===== src/rtl/prewish_mentor_seq_pkg.sv =====
// prewish_pkg: shared state encoding and sizing/slicing helpers for the mask-word player.
// Revision: 1.0
`default_nettype none

package prewish_pkg;

  typedef enum logic [2:0] {
    S_IDLE     = 3'd0,
    S_SETUP    = 3'd1,
    S_STROBE   = 3'd2,
    S_WAIT_ACK = 3'd3,
    S_GAP      = 3'd4,
    S_DONE     = 3'd5
  } state_t;

  function automatic int calc_iw(input int num_words);
    return (num_words > 1) ? $clog2(num_words) : 1;
  endfunction

  // Bit offset of word idx inside a packed table with word 0 in the LSBs.
  function automatic int word_lsb(input int idx, input int data_w);
    return idx * data_w;
  endfunction

endpackage

`default_nettype wire


===== src/rtl/prewish_mentor_seq_gap_timer.sv =====
// prewish_gap_timer: load/count/expire down-counter giving a GAP_CYCLES-cycle idle window.
// Revision: 1.0
`default_nettype none

module prewish_gap_timer #(
  parameter int GAP_CYCLES = 16
) (
  input  logic clk,
  input  logic rst,
  input  logic i_load,
  input  logic i_en,
  output logic o_expire
);

  localparam int CW = (GAP_CYCLES > 0) ? $clog2(GAP_CYCLES + 1) : 1;
  localparam int unsigned LOADV = (GAP_CYCLES > 0) ? GAP_CYCLES - 1 : 0;

  logic [CW-1:0] r_cnt;

  always_ff @(posedge clk) begin
    if (rst) begin
      r_cnt <= '0;
    end else if (i_load) begin
      r_cnt <= CW'(LOADV);
    end else if (i_en && (r_cnt != '0)) begin
      r_cnt <= r_cnt - CW'(1);
    end
  end

  assign o_expire = (r_cnt == '0);

endmodule

`default_nettype wire


===== src/rtl/prewish_mentor_seq.sv =====
// prewish_mentor_seq: plays a packed table of mask words to a blinker over a STB/ACK handshake.
// Optional macro PREWISH_MENTOR_LOOP_EN replays the table forever instead of stopping in DONE. Revision: 1.0
`default_nettype none

module prewish_mentor_seq
  import prewish_pkg::*;
#(
  parameter int DATA_W     = 8,
  parameter int NUM_WORDS  = 4,
  parameter logic [NUM_WORDS*DATA_W-1:0] MASKS = {8'h81, 8'h3C, 8'h0F, 8'hA0},
  parameter int GAP_CYCLES = 16,
  parameter int AUTO_START = 1
) (
  input  logic                                CLK_I,
  input  logic                                RST_I,
  input  logic                                START_I,
  input  logic                                ACK_I,
  output logic                                STB_O,
  output logic [DATA_W-1:0]                   DAT_O,
  output logic [calc_iw(NUM_WORDS)-1:0]       IDX_O,
  output logic                                BUSY_O,
  output logic                                DONE_O
);

  localparam int IW = calc_iw(NUM_WORDS);
  localparam logic [IW-1:0] LAST_IDX = IW'(NUM_WORDS - 1);
  localparam state_t POST_ACK = (GAP_CYCLES > 0) ? S_GAP : S_SETUP;

  state_t              r_state;
  logic [IW-1:0]       r_idx;
  logic                r_auto_pend;
  logic                r_stb;
  logic [DATA_W-1:0]   r_dat;
  logic [IW-1:0]       r_idx_o;
  logic                r_busy;
  logic                r_done;

  logic                w_ack;
  logic                w_last;
  logic                w_gap_expire;
  logic [DATA_W-1:0]   w_word;

  assign w_ack  = (r_state == S_WAIT_ACK) && ACK_I;
  assign w_last = (r_idx == LAST_IDX);
  assign w_word = MASKS[word_lsb(int'(r_idx), DATA_W) +: DATA_W];

  generate
    if (GAP_CYCLES > 0) begin : g_gap_timer
      prewish_gap_timer #(
        .GAP_CYCLES (GAP_CYCLES)
      ) u_gap_timer (
        .clk      (CLK_I),
        .rst      (RST_I),
        .i_load   (w_ack),
        .i_en     (r_state == S_GAP),
        .o_expire (w_gap_expire)
      );
    end else begin : g_no_gap
      assign w_gap_expire = 1'b1;
    end
  endgenerate

  always_ff @(posedge CLK_I) begin
    if (RST_I) begin
      r_state     <= S_IDLE;
      r_idx       <= '0;
      r_auto_pend <= 1'b1;
      r_stb       <= 1'b0;
      r_dat       <= '0;
      r_idx_o     <= '0;
      r_busy      <= 1'b0;
      r_done      <= 1'b0;
    end else begin
      case (r_state)
        S_IDLE: begin
          // Auto-start fires once per reset release; later starts need START_I.
          if (START_I || ((AUTO_START != 0) && r_auto_pend)) begin
            r_state     <= S_SETUP;
            r_idx       <= '0;
            r_busy      <= 1'b1;
            r_auto_pend <= 1'b0;
          end
        end
        S_SETUP: begin
          r_dat   <= w_word;
          r_idx_o <= r_idx;
          r_state <= S_STROBE;
        end
        S_STROBE: begin
          r_stb   <= 1'b1;
          r_state <= S_WAIT_ACK;
        end
        S_WAIT_ACK: begin
          if (ACK_I) begin
            r_stb <= 1'b0;
            if (w_last) begin
`ifdef PREWISH_MENTOR_LOOP_EN
              r_idx   <= '0;
              r_state <= POST_ACK;
`else
              r_state <= S_DONE;
              r_busy  <= 1'b0;
              r_done  <= 1'b1;
`endif
            end else begin
              r_idx   <= r_idx + 1'b1;
              r_state <= POST_ACK;
            end
          end
        end
        S_GAP: begin
          if (w_gap_expire) begin
            r_state <= S_SETUP;
          end
        end
        S_DONE: begin
          if (START_I) begin
            r_done  <= 1'b0;
            r_busy  <= 1'b1;
            r_idx   <= '0;
            r_state <= S_SETUP;
          end
        end
        default: r_state <= S_IDLE;
      endcase
    end
  end

  assign STB_O  = r_stb;
  assign DAT_O  = r_dat;
  assign IDX_O  = r_idx_o;
  assign BUSY_O = r_busy;
  assign DONE_O = r_done;

endmodule

`default_nettype wire

===== config.mk =====
export PLATFORM = ihp-sg13g2
export DESIGN_NAME = prewish_mentor_seq
export DESIGN_NICKNAME = d
export VERILOG_FILES = /design/src/rtl/prewish_mentor_seq_pkg.sv /design/src/rtl/prewish_mentor_seq_gap_timer.sv /design/src/rtl/prewish_mentor_seq.sv
export SDC_FILE = /design/constraint.sdc
export NUM_CORES = 1
export LEC_CHECK = 0
export BUFFER_PORTS_ARGS = -buffer_cell sg13g2_buf_1
export CAP_MARGIN = 20
export CORE_MARGIN = 24
export CORE_UTILIZATION = 40
export CTS_CLUSTER_SIZE = 7
export DETAILED_ROUTE_END_ITERATION = 12
export HOLD_SLACK_MARGIN = 0.03
export SYNTH_ARGS = -nofsm -noshare
export SYNTH_HDL_FRONTEND = slang
export SYNTH_SLANG_ARGS = --single-unit
export TNS_END_PERCENT = 30

===== constraint.sdc =====
create_clock -name CLK_I -period 1.24 [get_ports CLK_I]
set_input_delay 0.062 -clock CLK_I [delete_from_list [all_inputs] [get_ports CLK_I]]
set_output_delay 0.062 -clock CLK_I [all_outputs]
set_load 0.01 [all_outputs]

# Word level (Yosys, flattened, before mapping)
# Index checks and enable logic that the tools add are counted.
dict set report totals {
  regBits 24
  latch_bits 0
  ramBits 0
  romBits 0
  inputBits 4
  out_inout_bits 13
  word_cells 66
  memories 0
}
dict set report op_classes {
  n_addsub 2
  n_mul 0
  div 0
  n_lt_le_gt_ge 0
  eq_ne 12
  shift 1
  muxes 24
  bitwise 0
  n_reduce_logical 17
}
# operator n
set ops {}
lappend ops {{$shiftx 32x6->8 const A} 1}
lappend ops {{$pmux 3 s6} 1}
lappend ops {{$mux 3} 4}
lappend ops {{$ne 2x2->1 const B} 6}
lappend ops {{$reduce_and 5->1} 2}
lappend ops {{$mux 1} 9}
lappend ops {{$mux 2} 4}
lappend ops {{$mux 4} 2}
lappend ops {{$reduce_and 4->1} 2}
lappend ops {{$eq 3x2->1 const B} 2}
lappend ops {{$eq 3x3->1 const B} 2}
lappend ops {{$pmux 2 s3} 1}
lappend ops {{$reduce_bool 2->1} 3}
lappend ops {{$logic_not 5->1} 1}
lappend ops {{$reduce_bool 5->1} 1}
lappend ops {{$sub 5x1->5 const B} 1}
lappend ops {{$pmux 1 s2} 2}
lappend ops {{$reduce_and 2->1} 2}
lappend ops {{$eq 3x1->1 const B} 1}
lappend ops {{$logic_not 3->1} 1}
lappend ops {{$pmux 1 s3} 1}
lappend ops {{$reduce_bool 3->1} 1}
lappend ops {{$add 2x1->2 const B} 1}
lappend ops {{$eq 2x2->1 const B} 1}
lappend ops {{other kinds (3)} 4}

# Logic depth before layout (Yosys ltp)
dict set report depth {
  word_depth 4
  depth_mapped 6
  depth_no_buf 5
}

# By module
# From an unflattened synthesis, not the netlist that was laid out.
dict set report unflattened {
  hier_cells 130
  hier_area_um2 2086.5
}
# module instances cells_each area_per_inst_um2 seq_area_each_um2
set modules_own_cells {}
lappend modules_own_cells {prewish_mentor_seq 1 101 1611.1 783.8}
lappend modules_own_cells {prewish_gap_timer 1 29 475.4 244.9}

# Least setup slack after synthesis
# OpenSTA, ideal clock, no wires.
dict set report synth_path {
  kind {reg2reg}
  start {register r_state[0]}
  end {register r_done, in the netlist DONE_O}
  setup_time_ns 0.138
  t_arrival_ns 0.824
  t_required_ns 1.102
  path_slack_ns 0.278
  stages_incl_launch_ff 7
  n_path_buf 1
  synth_period_minus_slack_ns 0.962
  path_cell_list {dfrbpq_1 buf_16 nor2b_2 nand2_2 nand3_1 nand3b_1 a221oi_1}
}
dict set report synth_via {
  elab_chain_len 3
  elab_cells_between_ends 8
  cone_classes {eq/ne (5); mux (1); reduce/logical (2)}
}
# item line_no
set synth_rtl {}
lappend synth_rtl {{from (decl)} prewish_mentor_seq.sv:29} ;# state_t r_state;
lappend synth_rtl {{from (signal assigned)} prewish_mentor_seq.sv:65} ;# r_state <= S_IDLE;
lappend synth_rtl {{from (signal assigned)} prewish_mentor_seq.sv:78} ;# r_state <= S_SETUP;
lappend synth_rtl {{from (signal assigned)} prewish_mentor_seq.sv:87} ;# r_state <= S_STROBE;
lappend synth_rtl {{$eq 3x2->1 / $eq 3x3->1 (equally long branches)} prewish_mentor_seq.sv:74} ;# case (r_state)
lappend synth_rtl {{$ne 2x2->1 (no line) / $reduce_bool 2->1 (equally long branches)} -}
lappend synth_rtl {{$reduce_and 4->1 (no line)} -}
lappend synth_rtl {{to (signal assigned)} prewish_mentor_seq.sv:72} ;# r_done <= 1'b0;
lappend synth_rtl {{to (signal assigned)} prewish_mentor_seq.sv:103} ;# r_done <= 1'b1;
lappend synth_rtl {{to (signal assigned)} prewish_mentor_seq.sv:118} ;# r_done <= 1'b0;
lappend synth_rtl {{to (decl)} prewish_mentor_seq.sv:36} ;# logic r_done;
# Parallel ways exist; a longest one is shown, timed or not.
# A chain may end at the register's enable or synchronous reset.

# Worst setup path after layout
# Ends and elaborated chain as after synthesis.

==> summary.txt <==
Fillers: 306
clock sink count: 21
Ys Warns: 1
R2R setup slack: 200 ps
Seq. cell area: 1030 um^2
CP max-delay cell: dfrbpq_1
Max-cap violations: 0
gr ovfl total: 0
Final period util: 83.7%
Worst Tran Pin Value: 274 ps
Leakage: 0.162 uW
Worst Hold End: STB_O
Root Buffer: buf_4
Crit. End Element: flop
RR Endpoint: DONE_O
Slew HR: 89.1%
DR WL/cell: 18.1 um
number of global-route vias before repair: 920
gr usage total: 3.33%
RePlAce Congestion: 0.481
pins over their fanout limit: 0
share of cells above drive strength 1: 5.20%
via count: 923
Post-DRT Antenna Nets: 0
Psw: 307 uW
status: finished clean
total core area: 4870 um^2
worst skew pair latency: 190 ps
Final Hold Viols: 0
Total Negative Setup Slacks: 0 ps
Residual DRC: 0
RSZ-0062 raised after global routing: false
clk buf depth: 2
Crit path largest cell delay: 210 ps
ranking of synthesized cells by area: dfrbpq_1 (50%), a21oi_1 (7.5%), nor2_1 (4.6%)
critical path fanouts, max: 7
# IOs: 17
PortBufs: 15
first-pass GRT wire length: 5190 um
Post-DP HPWL: 2520 um
post-synth top area cell: dfrbpq_1
Post-CTS Resized: 0
synth unique cells: 25
final setup margin: 202 ps
Placed Area: 2270 um^2
Power per Cell Area: 651 nW/um^2
internal power: 1230 uW
post-synthesis sequential area ratio: 50.3%
Reg-to-Reg Start: r_state[0]
antenna cell count: 0
Die H: 120 um
WP data arrival: 1090 ps
Initial Util: 42.1%
HP Class: in2reg
Worst Path Required: 1290 ps
WL final: 3140 um
hold path start: RST_I
Post-Syn Instances: 129
# rows: 18
Net Sw Frac: 20.0%
flop and latch count out of synthesis: 21
WHS Path Cells: 2
clock group share of total power: 20.3%
Post CTS Setup Buffer Count: 0
Worst-path clk slew: 40 ps
Tapcells: 0
Iteration-0 DRC Markers: 82
fin nets: 176
Crit Path Class: reg2reg
initial antenna violation count: 0
Post-CTS Hold Fix Bufs: 0
worst slack at placement: 218 ps
clock skew: 4.37 ps
Final Cell Area: 2360 um^2
number of CTS-inserted buffers: 5
area of the multi-input gates: 871 um^2
Final Max Tran Viols: 0
Fmax achieved: 964 MHz
H-tree levels: 2
largest net degree at the start of global routing: 9
vias per inst: 5.34
CTS tree: built
worst reg-to-reg path cell count: 6
die width: 120 um
Layout area overhead: 15.1%
Max rail drop VDD: 0.00451 V
drt first pass iters: 4
Reg power frac: 65.3%
Yosys top cell area share: 50.3%
full die area: 14,300 um^2
combinational power share: 14.4%
Setup Viol. Count Final: 0
CP Cell Sequence: buf_1, and2_1, nand2_1, nand3_1, nand3b_1, a221oi_1
Syn Area/Cell: 15.9 um^2
Worst setup SP type: flop
cell area after synthesis: 2050 um^2
fin crit period: 1040 ps
## registers in the layout, indices dropped and copies added (netlist names)
register                       flops
r_state                            3
r_auto_pend                        1
BUSY_O                             1
DONE_O                             1
IDX_O                              2
DAT_O                              5
STB_O                              1
r_idx                              2
g_gap_timer.u_gap_timer.r_cnt      5
## cells in the final DEF, fill, tap and decap left out
| master | n |
|---|---|
| and2_1 | 3 |
| a22oi_1 | 4 |
| nand2b_2 | 1 |
| tiehi | 21 |
| buf_1 | 24 |
| nor3_1 | 7 |
| nand2_1 | 12 |
| inv_1 | 9 |
| nand2_2 | 2 |
| or3_1 | 4 |
| tielo | 1 |
| a21oi_1 | 17 |
| nor2_1 | 13 |
| nor2b_1 | 5 |
| a221oi_1 | 2 |
| nor2b_2 | 1 |
| a21o_1 | 2 |
| nand2b_1 | 6 |
| buf_4 | 5 |
| nand3b_1 | 3 |
| o21ai_1 | 6 |
| mux2_1 | 2 |
| dfrbpq_1 | 21 |
| nand3_1 | 2 |
## routing by layer
layer,up-vias,track usage [%],wire length [um]
Metal2,394,7.74,1650
Metal4,0,0,59
Metal3,14,5.78,1430
Metal5,-,0,0
Metal1,515,-,-
## how the worst max path moves through the flow
stage                     startpoint     end  slack, ps
after floorplan           r_state[0]  DONE_O        280
after global placement    r_state[0]  DONE_O        240
after detailed placement  r_state[0]  DONE_O        220
after CTS                 r_state[0]  DONE_O        200
after global routing      r_state[0]  DONE_O         50
final                     r_state[0]  DONE_O        200
## kinds of logic (layout without fill, tap and decap cells)
kind of cell / Yosys count / after routing / share of synthesized area, %
buffers and inverters: 14 / 38 / 6.47
multiplexers: 2 / 2 / 1.77
other: 2 / 22 / 0.709
AO/OA/AOI/OAI: 31 / 31 / 15.0
AND/OR/NAND/NOR: 59 / 59 / 25.8
flip-flops: 21 / 21 / 50.3
## cells in the mapped netlist
library cell,number
a21o_1,2
a21oi_1,17
a221oi_1,2
a22oi_1,4
and2_1,3
buf_1,5
buf_16,1
buf_2,2
dfrbpq_1,21
inv_1,6
mux2_1,2
nand2_1,12
nand2_2,2
nand2b_1,6
nand2b_2,1
nand3_1,2
nand3b_1,3
nor2_1,13
nor2b_1,5
nor2b_2,1
nor3_1,7
o21ai_1,6
or3_1,4
tiehi,1
tielo,1
## power by group through the flow
stage               registers (uW)  logic, uW  clock network (uW)
global route                  1010        252                 346
detailed placement            1010        221                   0
CTS                           1000        222                 320
finish                        1000        221                 311
global placement              1010        221                   0
floorplan                     1020        183                   0
## stage by stage
step / total power, uW / hold WS, ps / util, % / std cells
after floorplan: 1200 / 181 / - / 149
after CTS: 1540 / 87.8 / 48.4 / 173
after detailed placement: 1230 / 287 / 46.6 / 165
after global placement: 1230 / 283 / 46.6 / 165
final: 1530 / 94.6 / 48.4 / 173
after global routing: 1600 / 95.8 / 48.4 / 173
## layout make-up
type                    instances  area share, %
flip-flops and latches         21           43.7
multi-input cells              92           37.0
repair buffers                 24           7.40
tie cells                      22           6.78
clock buffers                   5           3.08
inverters                       6           1.39
clock inverters                 3          0.693
## critical path: cells and delay by family (launching register included)
family	cells	cell delay (ps)
flip-flops	1	210
buffers and inverters	1	150
AND/OR/NAND/NOR	4	420
AO/OA/AOI/OAI	1	130
Note: power is estimated with default switching activity, not from simulation.
